<file path="src/rtl/mouse_move_encoder_if.sv">
// Mouse-packet / game-status / move-strobe bundle for mouse_move_encoder.
// The encoder sits on the slave side; the packet source and game logic use master.
interface mouse_move_encoder_if;
  logic       pkt_valid;
  logic [8:0] pkt_dx;
  logic [8:0] pkt_dy;
  logic       pkt_left;
  logic [1:0] game_state;
  logic [1:0] win_status;
  logic [8:0] occupied;
  logic [9:0] cursor_x;
  logic [9:0] cursor_y;
  logic [3:0] hover_cell;
  logic       o_signal;
  logic       x_signal;
  logic [3:0] o_coodinate;
  logic [3:0] x_coodinate;

  modport master (
    output pkt_valid, pkt_dx, pkt_dy, pkt_left, game_state, win_status, occupied,
    input  cursor_x, cursor_y, hover_cell, o_signal, x_signal, o_coodinate, x_coodinate
  );

  modport slave (
    input  pkt_valid, pkt_dx, pkt_dy, pkt_left, game_state, win_status, occupied,
    output cursor_x, cursor_y, hover_cell, o_signal, x_signal, o_coodinate, x_coodinate
  );
endinterface

</file>
<file path="src/rtl/mouse_move_encoder.sv">
// Turns mouse packets into a clamped cursor, the hovered tic-tac-toe cell and o/x move strobes.
// Optional macro OCCUPIED_FILTER_EN: drop clicks on cells already marked in the occupied map.
module mouse_move_encoder #(
  parameter int SCREEN_W  = 640,
  parameter int SCREEN_H  = 480,
  parameter int BOARD_X0  = 200,
  parameter int BOARD_Y0  = 120,
  parameter int CELL      = 80,
  parameter int PULSE_LEN = 4
) (
  input logic                clock,
  input logic                reset,
  mouse_move_encoder_if.slave bus
);

  localparam logic [9:0]        CUR_X_RST = 10'(BOARD_X0 + (3 * CELL) / 2);
  localparam logic [9:0]        CUR_Y_RST = 10'(BOARD_Y0 + (3 * CELL) / 2);
  localparam logic signed [10:0] X_MAX    = 11'(SCREEN_W - 1);
  localparam logic signed [10:0] Y_MAX    = 11'(SCREEN_H - 1);
  localparam logic [9:0]        BX0       = 10'(BOARD_X0);
  localparam logic [9:0]        BY0       = 10'(BOARD_Y0);
  localparam logic [9:0]        BX1       = 10'(BOARD_X0 + 3 * CELL);
  localparam logic [9:0]        BY1       = 10'(BOARD_Y0 + 3 * CELL);
  localparam logic [9:0]        C1        = 10'(CELL);
  localparam logic [9:0]        C2        = 10'(2 * CELL);
  localparam logic [3:0]        CNT_LOAD  = 4'(PULSE_LEN - 1);
  localparam logic [3:0]        NO_CELL   = 4'hF;

  typedef enum logic [2:0] {IDLE, LATCH, DRIVE, TAIL, WAIT_REL} state_t;

  state_t     state;
  logic [9:0] cursor_x_q, cursor_y_q;
  logic [3:0] hover;
  logic       prev_left;
  logic       sel_x;
  logic [3:0] cnt;
  logic       o_sig_q, x_sig_q;
  logic [3:0] o_coord_q, x_coord_q;

  logic signed [10:0] x_sum, y_sum;
  logic               click;
  logic               cell_ok;
  logic               move_ok;

  function automatic logic [9:0] clamp(input logic signed [10:0] v,
                                       input logic signed [10:0] hi);
    if (v < 11'sd0)  return 10'd0;
    else if (v > hi) return hi[9:0];
    else             return v[9:0];
  endfunction

  function automatic logic [1:0] cell_index(input logic [9:0] off);
    if (off < C1)      return 2'd0;
    else if (off < C2) return 2'd1;
    else               return 2'd2;
  endfunction

  // Screen Y grows downward while packet dy is positive-up, hence the subtraction.
  assign x_sum = $signed({1'b0, cursor_x_q}) + $signed({{2{bus.pkt_dx[8]}}, bus.pkt_dx});
  assign y_sum = $signed({1'b0, cursor_y_q}) - $signed({{2{bus.pkt_dy[8]}}, bus.pkt_dy});

  always_comb begin
    hover = NO_CELL;
    if (cursor_x_q >= BX0 && cursor_x_q < BX1 && cursor_y_q >= BY0 && cursor_y_q < BY1)
      hover = 4'(cell_index(cursor_y_q - BY0)) * 4'd3 + 4'(cell_index(cursor_x_q - BX0));
  end

  assign click = bus.pkt_valid && bus.pkt_left && !prev_left;

`ifdef OCCUPIED_FILTER_EN
  logic [8:0] occ_shifted;
  assign occ_shifted = bus.occupied >> hover;
  assign cell_ok     = !occ_shifted[0];
`else
  logic unused_occupied;
  assign unused_occupied = ^bus.occupied;
  assign cell_ok         = 1'b1;
`endif

  assign move_ok = click && (hover != NO_CELL) && (bus.win_status == 2'b00) &&
                   !bus.game_state[1] && cell_ok;

  // Cursor and button history track every packet, whatever the FSM is doing.
  always_ff @(posedge clock or posedge reset) begin
    if (reset) begin
      cursor_x_q <= CUR_X_RST;
      cursor_y_q <= CUR_Y_RST;
      prev_left  <= 1'b0;
    end else if (bus.pkt_valid) begin
      cursor_x_q <= clamp(x_sum, X_MAX);
      cursor_y_q <= clamp(y_sum, Y_MAX);
      prev_left  <= bus.pkt_left;
    end
  end

  // The coordinate is loaded on entry to LATCH so it is settled a full clock before the strobe rises.
  always_ff @(posedge clock or posedge reset) begin
    if (reset) begin
      state     <= IDLE;
      sel_x     <= 1'b0;
      cnt       <= 4'd0;
      o_sig_q   <= 1'b0;
      x_sig_q   <= 1'b0;
      o_coord_q <= NO_CELL;
      x_coord_q <= NO_CELL;
    end else begin
      case (state)
        IDLE: begin
          if (move_ok) begin
            sel_x <= bus.game_state[0];
            if (bus.game_state[0]) x_coord_q <= hover;
            else                   o_coord_q <= hover;
            state <= LATCH;
          end
        end
        LATCH: begin
          if (sel_x) x_sig_q <= 1'b1;
          else       o_sig_q <= 1'b1;
          cnt   <= CNT_LOAD;
          state <= DRIVE;
        end
        DRIVE: begin
          if (cnt == 4'd0) begin
            o_sig_q <= 1'b0;
            x_sig_q <= 1'b0;
            state   <= TAIL;
          end else begin
            cnt <= cnt - 4'd1;
          end
        end
        TAIL: state <= WAIT_REL;
        WAIT_REL: begin
          if (bus.pkt_valid && !bus.pkt_left) state <= IDLE;
        end
        default: state <= IDLE;
      endcase
    end
  end

  assign bus.cursor_x    = cursor_x_q;
  assign bus.cursor_y    = cursor_y_q;
  assign bus.hover_cell  = hover;
  assign bus.o_signal    = o_sig_q;
  assign bus.x_signal    = x_sig_q;
  assign bus.o_coodinate = o_coord_q;
  assign bus.x_coodinate = x_coord_q;

endmodule
</file>
<file path="src/flat_wrapper.sv">
// flat-port wrapper written by rule: the top's interface ports become plain ports
module mouse_move_encoder_flat 
#(
  parameter int SCREEN_W  = 640,
  parameter int SCREEN_H  = 480,
  parameter int BOARD_X0  = 200,
  parameter int BOARD_Y0  = 120,
  parameter int CELL      = 80,
  parameter int PULSE_LEN = 4
)
  (clock, reset, bus_pkt_valid, bus_pkt_dx, bus_pkt_dy, bus_pkt_left, bus_game_state, bus_win_status, bus_occupied, bus_cursor_x, bus_cursor_y, bus_hover_cell, bus_o_signal, bus_x_signal, bus_o_coodinate, bus_x_coodinate);
  mouse_move_encoder_if bus_i ();
  input logic clock;
  input logic reset;
  input wire logic [$bits(bus_i.pkt_valid)-1:0] bus_pkt_valid;
  input wire logic [$bits(bus_i.pkt_dx)-1:0] bus_pkt_dx;
  input wire logic [$bits(bus_i.pkt_dy)-1:0] bus_pkt_dy;
  input wire logic [$bits(bus_i.pkt_left)-1:0] bus_pkt_left;
  input wire logic [$bits(bus_i.game_state)-1:0] bus_game_state;
  input wire logic [$bits(bus_i.win_status)-1:0] bus_win_status;
  input wire logic [$bits(bus_i.occupied)-1:0] bus_occupied;
  output wire logic [$bits(bus_i.cursor_x)-1:0] bus_cursor_x;
  output wire logic [$bits(bus_i.cursor_y)-1:0] bus_cursor_y;
  output wire logic [$bits(bus_i.hover_cell)-1:0] bus_hover_cell;
  output wire logic [$bits(bus_i.o_signal)-1:0] bus_o_signal;
  output wire logic [$bits(bus_i.x_signal)-1:0] bus_x_signal;
  output wire logic [$bits(bus_i.o_coodinate)-1:0] bus_o_coodinate;
  output wire logic [$bits(bus_i.x_coodinate)-1:0] bus_x_coodinate;
  assign bus_i.pkt_valid = bus_pkt_valid;
  assign bus_i.pkt_dx = bus_pkt_dx;
  assign bus_i.pkt_dy = bus_pkt_dy;
  assign bus_i.pkt_left = bus_pkt_left;
  assign bus_i.game_state = bus_game_state;
  assign bus_i.win_status = bus_win_status;
  assign bus_i.occupied = bus_occupied;
  assign bus_cursor_x = bus_i.cursor_x;
  assign bus_cursor_y = bus_i.cursor_y;
  assign bus_hover_cell = bus_i.hover_cell;
  assign bus_o_signal = bus_i.o_signal;
  assign bus_x_signal = bus_i.x_signal;
  assign bus_o_coodinate = bus_i.o_coodinate;
  assign bus_x_coodinate = bus_i.x_coodinate;
  mouse_move_encoder #(.SCREEN_W(SCREEN_W), .SCREEN_H(SCREEN_H), .BOARD_X0(BOARD_X0), .BOARD_Y0(BOARD_Y0), .CELL(CELL), .PULSE_LEN(PULSE_LEN)) u_core (.clock(clock), .reset(reset), .bus(bus_i));
endmodule
</file>
<file path="config.mk">
export PLATFORM = asap7
export DESIGN_NAME = mouse_move_encoder_flat
export DESIGN_NICKNAME = d
export VERILOG_FILES = /design/src/rtl/mouse_move_encoder_if.sv /design/src/rtl/mouse_move_encoder.sv /design/src/flat_wrapper.sv
export SDC_FILE = /design/constraint.sdc
export NUM_CORES = 1
export LEC_CHECK = 0
export BUFFER_PORTS_ARGS = -buffer_cell BUFx2_ASAP7_75t_R
export CORE_UTILIZATION = 50
export CORNER = BC
export CTS_BUF_LIST = BUFx4_ASAP7_75t_R BUFx8_ASAP7_75t_R
export CTS_CLUSTER_SIZE = 24
export DETAILED_ROUTE_END_ITERATION = 8
export GPL_TIMING_DRIVEN = 0
export HOLD_SLACK_MARGIN = 15.0
export PLACE_DENSITY_LB_ADDON = 0.12
export SLEW_MARGIN = 5
export SYNTH_ARGS = -nofsm -noshare
export SYNTH_HDL_FRONTEND = slang
export SYNTH_SLANG_ARGS = --single-unit
</file>
<file path="constraint.sdc">
# times in ps, capacitances in fF
create_clock -name clock -period 320 [get_ports clock]
set_input_delay 16 -clock clock [delete_from_list [all_inputs] [get_ports clock]]
set_output_delay 16 -clock clock [all_outputs]
set_load 1 [all_outputs]
</file>
==> summary.md, run 1 <==
| Metric | Value |
|---|---|
| Clk sinks | 38 |
| Via count | 3746 |
| Drt pass-1 iters | 4 |
| Synthesis-stage register bit count | 38 |
| RSZ-0062 raised after global routing | no |
| Slew Limit Fails | 0 |
| Clock latency on the worst-skew pair | 42 ps |
| Final setup viols | 0 |
| PwrDens | 26100 nW/um2 |
| Outcome | finished clean |
| Critical path, cell by cell | NAND2x1 -> FAx1 -> INVx1 -> FAx1 -> OAI21x1 -> AO221x1 -> AO21x1 -> OR3x1 -> AND4x1 -> BUFx2 -> NAND2x1 -> AO21x1 |
| Crit-path max FO | 6 |
| Final setup TNS | 0 ps |
| Cell count after synthesis | 372 |
| Hold_ws | 16.2 ps |
| Max incr delay on CP | 49 ps |
| N_diodes | 0 |
| Residual DRC count | 0 |
| M4 wire length | 87 um |
| First-pass GRT wire length | 1610 um |
| CP Launch Type | flop |
| Minimum clock period | 308 ps |
| Initial DRC Count | 68 |
| Clock skew | 2.45 ps |
| Share of layout cells above drive strength 1 | 43.5% |
| CTS resizes | 0 |
| Crit. End Element | flop |
| Commonest non-fill, non-tap cell in the layout | BUFx2 |
| Int Pwr | 0.884 mW |
| DRT M2 WL | 389 um |
| Synth Cell Area | 49.2 um2 |
| M3 routed WL | 462 um |
| Worst path slowest cell | DFFASRHQNx1 |
| Area of the die | 142 um2 |
| Commonest cells after routing, fill and taps aside | 75 x BUFx2, 54 x INVx1, 38 x DFFASRHQNx1, 38 x TIEHIx1, 22 x NAND2x1 |
| Final Cycle Share | 96.1% |
| Crit Path Class | flop to flop |
| IO Count | 69 |
| Achievable Freq | 3.25 GHz |
| Clock Root Buffer | BUFx4 |
| Hold Path Cell Cnt | 5 |
| Area Overhead vs Synth | 20.2% |
| Area post-placement | 57.0 um2 |
| LEAKAGE | 33.2 nW |
| Core Box Area | 96.1 um2 |
| CTS Buf Count | 5 |
| Global route overflow | 0 |
| Net Switching | 0.660 mW |
| CTS Buffer Depth | 2 |
| Worst r2r src | u_core.bus.cursor_y[0] |
| TritonCTS clock tree | built |
| Final non-filler cell area | 59.2 um2 |
| Die height | 11.9 um |
| Routability Congestion | 0.544 |
| Worst IR Drop VDD | 6.33 mV |
| DR WL/cell | 1.74 um |
| Port bufs | 55 |
| Slew headroom | 72.4% |
| Worst-path clk slew | 17 ps |
| CP arrival | 336 ps |
| Effective utilization at floorplan | 51.3% |
| CP startpoint | u_core.bus.cursor_y[0] |
| Final wirelength | 970 um |
| Die Wd | 11.9 um |
| Clock power share | 7.4% |
| R2R depth | 12 |
| Sw Share | 42.7% |
| Min-Delay Endpoint | u_core.bus.cursor_y[1] |
| Crit path required time | 348 ps |
| CTS H-tree depth | 2 |
| Main synth FF type | DFFASRHQNx1 |
| Reg power frac | 19.6% |
| Cell family with most CP delay | compound AO/OA/AOI/OAI gates |
| Yosys warns | 1 |
| Slew of the pin with the lowest slew margin | 88.2 ps |
| Unique cell type count in the Yosys netlist | 43 |
| Reg2Reg Setup Slack | 12 ps |
| Seq/Total Area, Yosys | 29.3% |
| Gate power share | 72.9% |
| Largest net degree at the start of global routing | 39 |
| Hpwl dp | 742 um |
| Vias in the first global route | 3602 |
| Core Rows | 36 |
| Final hold violations | 0 |
| Start point of the worst min-delay path | bus_pkt_dy[1] |
| DR vias/cell | 6.70 |
| Max-cap viol count | 0 |
| Nets | 524 |
| CP Buf/Inv Count | 2 |
| Avg Inst Size Synth | 0.132 um2 |
| Global-route usage over all layers | 8.70% |
| Fill cell count | 561 |
| Worst hold path type | input port to flop |
| Ys async rst share | 100% |
| FF-to-FF End | u_core.bus.cursor_y[3] |
| Detail Route Antenna Nets | 0 |
## area by class of cell
cell class                      count  area, um2  share of cell area [%]
Tap cell                           72       2.10                    3.55
Tie cell                           39       1.71                    2.88
Clock buffer                        7      0.714                    1.21
Timing Repair Buffer               70       5.44                    9.19
Multi-Input combinational cell    250       29.9                    50.5
Buffer                             22       2.16                    3.65
Inverter                           60       2.73                    4.61
Clock inverter                      1     0.0729                   0.123
Sequential cell                    38       14.4                    24.3
## cell usage after synthesis, types with 2 or more instances
| cell type | number | share of area [%] |
|---|---|---|
| INVx2 | 5 | 0.59 |
| OA211x2 | 12 | 2.8 |
| OAI22x1 | 8 | 2.4 |
| OR2x2 | 13 | 2.3 |
| AO22x1 | 9 | 2.4 |
| AOI21x1 | 9 | 2.1 |
| INVx1 | 54 | 4.8 |
| AO21x1 | 20 | 3.6 |
| BUFx2 | 10 | 1.5 |
| FAx1 | 3 | 1.2 |
| AO31x2 | 8 | 3.8 |
| OR4x1 | 4 | 0.83 |
| AND3x1 | 12 | 2.1 |
| BUFx3 | 4 | 0.71 |
| AND4x1 | 6 | 1.2 |
| AO32x1 | 12 | 2.8 |
| OA21x2 | 19 | 3.9 |
| OAI21x1 | 12 | 2.8 |
| XOR2x2 | 8 | 2.6 |
| OR3x1 | 10 | 1.8 |
| AND2x2 | 14 | 2.5 |
| AOI22x1 | 3 | 0.89 |
| NOR2x1 | 9 | 1.6 |
| NAND3x2 | 3 | 1.8 |
| BUFx4f | 3 | 0.71 |
| AO221x1 | 2 | 0.59 |
| NAND2x1 | 22 | 3.9 |
| BUFx6f | 5 | 1.5 |
| AOI211x1 | 2 | 0.71 |
| MAJx2 | 3 | 0.80 |
| DFFASRHQNx1 | 38 | 29 |
| XNOR2x2 | 19 | 6.2 |
## worst reg2reg max path, delay by kind of cell, from the launching register on
kind / cells / stage delay, ps
flip-flops: 1 / 49
adder cells (fa/ha/maj): 2 / 51
AND/OR/NAND/NOR: 4 / 69
buffers and inverters: 2 / 39
AO/OA/AOI/OAI: 4 / 86
## state kept, by name, indices dropped and copies added (netlist names)
name / flops
u_core.sel_x: 1
u_core.bus.x_coodinate: 4
u_core.prev_left: 1
u_core.bus.x_signal: 1
u_core.cnt: 4
u_core.bus.o_signal: 1
u_core.bus.cursor_x: 10
u_core.bus.o_coodinate: 4
u_core.state: 3
u_core.bus.cursor_y: 9
## cells by family after synthesis
group                    share of synthesized area [%]
other                                            0.178
AND/OR/NAND/NOR                                   19.1
buffers and inverters                             9.92
XOR/XNOR                                          9.15
AO/OA/AOI/OAI                                     30.3
flip-flops                                        29.3
adder cells (fa/ha/maj)                           2.04
## worst max-delay path by stage
stage / endpoint / cells after the start / slack (ps)
floorplan: u_core.bus.cursor_y[1] / 12 / 21
global placement: u_core.bus.cursor_y[3] / 12 / 3
detailed placement: u_core.bus.cursor_y[2] / 12 / 1
CTS: u_core.bus.cursor_y[3] / 12 / 11
global route: u_core.bus.cursor_y[3] / 12 / 1
finish: u_core.bus.cursor_y[3] / 12 / 12
## repair_timing
item / in CTS / in global routing
hold buffers: 7 / 3
endpoints found under the setup margin: 4 / 3
setup buffers: 1 / 2
hold endpoints to repair: 14 / 9
pin swaps: 1 / 1
## power groups by stage
stage               clock (mW)  sequential, mW  combinational, mW
finish                   0.115           0.303               1.13
floorplan                    0           0.303              0.969
CTS                      0.117           0.305               1.12
global placement             0           0.308               1.10
detailed placement           0           0.310               1.11
global route             0.121           0.307               1.18
## stage by stage
step	utilization [%]	power (mW)	std cells	worst slack, ps
floorplan	-	1.27	409	21.2
global placement	59.3	1.41	536	3.16
CTS	60.7	1.54	552	10.8
detailed placement	59.3	1.42	536	1.16
global route	61.6	1.60	559	1.47
finish	61.6	1.54	559	12.5
## routing by layer
metal	track usage, %	part of all wire [%]
M7	0	0
M6	0	0
M5	2.10	3.1
M4	2.20	9.0
M3	17.6	48
M2	20.5	40
No activity file was read; power rests on OpenSTA's default activity.
==> run 2, diff against run 1 <==
CORE_ASPECT_RATIO = 0.6   (was not set)
==> summary.md, run 2 (same netlist as run 1, synthesis figures left out) <==
| Metric | Value |
|---|---|
| Outcome | finished clean |
| Minimum clock period | 308 ps |
| Final setup TNS | 0 ps |
| Start point of the worst min-delay path | bus_game_state[0] |
| Clock Root Buffer | BUFx4 |
| Slew headroom | 16.2% |
| Vias in the first global route | 3317 |
| CTS Buf Count | 5 |
| Reg2Reg Setup Slack | 12 ps |
| M3 routed WL | 376 um |
| DR WL/cell | 1.82 um |
| CP arrival | 337 ps |
| LEAKAGE | 32.5 nW |
| Effective utilization at floorplan | 51.1% |
| Detail Route Antenna Nets | 0 |
| CTS resizes | 0 |
| Nets | 516 |
| RSZ-0062 raised after global routing | no |
| Fill cell count | 535 |
| Area of the die | 143 um2 |
| Max-cap viol count | 0 |
| Residual DRC count | 0 |
| CP Launch Type | flop |
| Final hold violations | 0 |
| Commonest non-fill, non-tap cell in the layout | BUFx2 |
| Worst hold path type | input port to flop |
| Core Rows | 28 |
| FF-to-FF End | u_core.bus.cursor_y[3] |
| DRT M2 WL | 455 um |
| Slew of the pin with the lowest slew margin | 268 ps |
| Global route overflow | 0 |
| Largest net degree at the start of global routing | 39 |
| Critical path, cell by cell | NAND2x1 -> FAx1 -> INVx1 -> FAx1 -> OAI21x1 -> AO221x1 -> AO21x1 -> OR3x1 -> AND4x1 -> BUFx2 -> NAND2x1 -> AO21x1 |
| Final setup viols | 0 |
| M4 wire length | 111 um |
| Core Box Area | 96.3 um2 |
| Slew Limit Fails | 0 |
| CTS Buffer Depth | 2 |
| Crit. End Element | flop |
| Max incr delay on CP | 49 ps |
| Initial DRC Count | 100 |
| Clock latency on the worst-skew pair | 42 ps |
| Max FFs per register | 10 |
| IO Count | 69 |
| Commonest cells after routing, fill and taps aside | 70 x BUFx2, 54 x INVx1, 38 x DFFASRHQNx1, 38 x TIEHIx1, 22 x NAND2x1 |
| Worst-path clk slew | 16 ps |
| Hpwl dp | 772 um |
| First-pass GRT wire length | 1540 um |
| CTS H-tree depth | 2 |
| Achievable Freq | 3.25 GHz |
| Worst path slowest cell | DFFASRHQNx1 |
| Cell family with most CP delay | compound AO/OA/AOI/OAI gates |
| Pre-CTS setup slack | 1.54 ps |
| Worst r2r src | u_core.bus.cursor_y[0] |
| TritonCTS clock tree | built |
| R2R depth | 12 |
| Worst IR Drop VDD | 4.62 mV |
| Port bufs | 55 |
| N_diodes | 0 |
| Drt pass-1 iters | 4 |
| Min-Delay Endpoint | u_core.bus.x_coodinate[0] |
| Clock skew | 2.20 ps |
| Via count | 3764 |
| Share of layout cells above drive strength 1 | 42.5% |
| Setup slack after layout | 12.4 ps |
| PwrDens | 26700 nW/um2 |
| Crit Path Class | flop to flop |
| Global-route usage over all layers | 8.46% |
| DR vias/cell | 7.05 |
| Die height | 9.69 um |
| Crit-path max FO | 6 |
| Final Cycle Share | 96.1% |
| CP Buf/Inv Count | 2 |
| Hold Path Cell Cnt | 4 |
| Routability Congestion | 0.553 |
| Die Wd | 14.8 um |
| Final wirelength | 971 um |
| Clk sinks | 38 |
| Hold_ws | 15.8 ps |
| Area Overhead vs Synth | 17.4% |
| Crit path required time | 350 ps |
[run 2: worst max path at each step]
stage / start / endpoint / slack (ps) / cells past startpoint
4_1_cts: u_core.bus.cursor_y[0] / u_core.bus.cursor_y[3] / 12 / 12
3_3_place_gp: u_core.bus.cursor_y[0] / u_core.bus.cursor_y[2] / 4 / 12
5_1_grt: u_core.bus.cursor_y[0] / u_core.bus.cursor_y[3] / 2 / 12
2_1_floorplan: u_core.bus.cursor_y[0] / u_core.bus.cursor_y[1] / 21 / 12
3_5_place_dp: u_core.bus.cursor_y[0] / u_core.bus.cursor_y[3] / 2 / 12
6_report: u_core.bus.cursor_y[0] / u_core.bus.cursor_y[3] / 12 / 12
[run 2: final cells by class]
type | instances | area, um2 | share of cell area, %
inverter | 60 | 2.73 | 4.72
clock buffer | 6 | 0.685 | 1.19
sequential | 38 | 14.4 | 24.9
tap | 56 | 1.63 | 2.83
timing repair buffer | 62 | 4.55 | 7.87
buffer | 22 | 2.16 | 3.73
multi-input combinational | 250 | 29.9 | 51.7
clock inverter | 1 | 0.0729 | 0.126
tie | 39 | 1.71 | 2.95
[run 2: timing repair]
item | in CTS | in global routing
endpoints found under the hold margin | 11 | 0
endpoints found under the setup margin | 1 | 2
hold buffers | 5 | 0
setup buffers | 1 | 1
pin swaps | 1 | 1
[run 2: routing by layer]
| metal | vias up | part of all wire [%] | GRT usage (%) |
|---|---|---|---|
| M7 | - | 0 | 0 |
| M6 | 0 | 0 | 0 |
| M5 | 0 | 2.8 | 1.89 |
| M4 | 31 | 11 | 2.78 |
| M3 | 223 | 39 | 13.1 |
| M2 | 2069 | 47 | 23.9 |
| M1 | 1441 | - | - |
[run 2: report_power, final]
group          switching [mW]  total (mW)  internal [mW]
logic                   0.552        1.13          0.574
clock network          0.0579       0.111         0.0531
registers              0.0528       0.305          0.252
[run 2: tightest hold or removal path: cells and delay by family]
kind | cells | cell delay (ps)
buf+inv | 2 | 24
simple gates | 1 | 11
compound gates | 1 | 19
[run 2: per-stage QoR]
| step | cells | util [%] | total power [mW] | area [um2] |
|---|---|---|---|---|
| final | 534 | 60.0 | 1.54 | 57.8 |
| after global placement | 520 | 58.6 | 1.41 | 56.5 |
| after CTS | 533 | 59.9 | 1.54 | 57.7 |
| after global routing | 534 | 60.0 | 1.60 | 57.8 |
| after floorplan | 409 | - | 1.27 | 50.9 |
| after detailed placement | 520 | 58.6 | 1.42 | 56.5 |
==> run 3, diff against run 2 <==
clock period = 330 ps   (was 320 ps; I/O delays follow)
==> summary.md, run 3 (same netlist as run 1, synthesis figures left out) <==
| Metric | Value |
|---|---|
| Final setup TNS | 0 ps |
| CTS resizes | 0 |
| Largest net degree at the start of global routing | 39 |
| Area Overhead vs Synth | 17.4% |
| Slew headroom | 16.0% |
| Slew Limit Fails | 0 |
| Reg2Reg Setup Slack | 15 ps |
| Area of the die | 143 um2 |
| Crit. End Element | flop |
| TritonCTS clock tree | built |
| CTS Buf Count | 5 |
| Worst-path clk slew | 16 ps |
| Minimum clock period | 315 ps |
| Effective utilization at floorplan | 51.1% |
| N_diodes | 0 |
| Detail Route Antenna Nets | 0 |
| Max-cap viol count | 0 |
| Clock latency on the worst-skew pair | 42 ps |
| Vias in the first global route | 3323 |
| DR vias/cell | 7.04 |
| RSZ-0062 raised after global routing | no |
| CTS H-tree depth | 2 |
| Global route overflow | 0 |
| Clock skew | 2.21 ps |
| First-pass GRT wire length | 1540 um |
| Drt pass-1 iters | 3 |
| PwrDens | 25900 nW/um2 |
| Max FFs per register | 10 |
| Worst hold path type | input port to flop |
| CP Launch Type | flop |
| Worst path slowest cell | DFFASRHQNx1 |
| Clk sinks | 38 |
| Crit-path max FO | 6 |
| CTS Buffer Depth | 2 |
| Multi-input gate area | 29.9 um2 |
| Max incr delay on CP | 51 ps |
| Outcome | finished clean |
| Initial DRC Count | 111 |
| Residual DRC count | 0 |
| IO Count | 69 |
| Core Box Area | 96.3 um2 |
| Post-layout instance count excluding filler cells | 534 |
| Fill cell count | 534 |
| Commonest cells after routing, fill and taps aside | 70 x BUFx2, 54 x INVx1, 38 x DFFASRHQNx1, 38 x TIEHIx1, 22 x NAND2x1 |
| CP arrival | 345 ps |
| Port bufs | 55 |
| Critical path, cell by cell | NAND2x1 -> FAx1 -> INVx1 -> FAx1 -> OAI21x1 -> AO221x1 -> AO21x1 -> OR3x1 -> AND4x1 -> BUFx2 -> NAND2x1 -> AO21x1 |
| Achievable Freq | 3.17 GHz |
| Clock Root Buffer | BUFx4 |
| Crit path required time | 360 ps |
| Crit Path Class | flop to flop |
| Hold_ws | 16.3 ps |
| Worst IR Drop VDD | 4.48 mV |
| Die height | 9.69 um |
| Commonest non-fill, non-tap cell in the layout | BUFx2 |
| Nets | 516 |
| Dpl cells | 520 |
| Hpwl dp | 772 um |
| DR WL/cell | 1.82 um |
| Final hold violations | 0 |
| Slew of the pin with the lowest slew margin | 269 ps |
| Final setup viols | 0 |
| Total power | 1.49 mW |
| Routability Congestion | 0.553 |
| Final wirelength | 970 um |
| Core Rows | 28 |
| Global-route usage over all layers | 8.46% |
| LEAKAGE | 32.5 nW |
| Register area | 14.4 um2 |
| Via count | 3757 |
| Share of layout cells above drive strength 1 | 42.5% |
| Final Cycle Share | 95.5% |
| Die Wd | 14.8 um |
==> run 3: cell counts in the layout (fill, tap and decap cells not counted) <==
No cell type changed its count.
==> run 3: cell type report <==
type / instances / share of cell area, %
Tie cell: 39 / 2.95
Timing Repair Buffer: 62 / 7.87
Multi-Input combinational cell: 250 / 51.7
Buffer: 22 / 3.73
Clock inverter: 1 / 0.126
Tap cell: 56 / 2.83
Clock buffer: 6 / 1.19
Inverter: 60 / 4.72
Sequential cell: 38 / 24.9
==> run 3: stage by stage <==
stage	cell area (um2)	utilization (%)	worst slack, ps
after floorplan	50.9	-	31.2
after global placement	56.5	58.6	14.2
after detailed placement	56.5	58.6	11.5
after CTS	57.6	59.8	9.78
after global routing	57.8	60.0	4.08
final	57.8	60.0	14.8
==> run 3: critical path: cells and delay by family, from the launching register on <==
family                   cells  cell delay (ps)
adder cells (fa/ha/maj)      2               57
flip-flops                   1               51
AND/OR/NAND/NOR              4               68
buffers and inverters        2               40
AO/OA/AOI/OAI                4               84
==> run 3: path summary, 6_finish.rpt <==
kind                                              from                   endpoint  cells after the start
worst min-delay path                 bus_game_state[0]  u_core.bus.x_coodinate[0]                      4
max in group asynchronous                        reset     u_core.bus.cursor_x[6]                      2
worst min register to register           u_core.cnt[3]              u_core.cnt[3]                      1
worst max register to register  u_core.bus.cursor_y[0]     u_core.bus.cursor_y[2]                     12
min in group asynchronous                        reset           u_core.prev_left                      2
worst max-delay path            u_core.bus.cursor_y[0]     u_core.bus.cursor_y[2]                     12
==> run 3: where the power goes <==
part	internal [mW]	switching, mW
Sequential	0.244	0.0515
Clock	0.0515	0.0562
Combinational	0.556	0.535
Total	0.852	0.643
==> run 3: what timing repair did <==
item	4_1_cts	5_1_grt
setup buffers	0	2
hold buffers	5	0
setup endpoints to repair	0	4
hold endpoints to repair	11	0
==> run 3: metal layers <==
metal  global-route usage, %  share of wire [%]  routed length (um)
M3                      13.1                 39                 377
M7                         0                  0                   0
M6                         0                  0                   0
M2                      23.9                 46                 451
M5                      1.89                2.8                  27
M4                      2.78                 12                 114
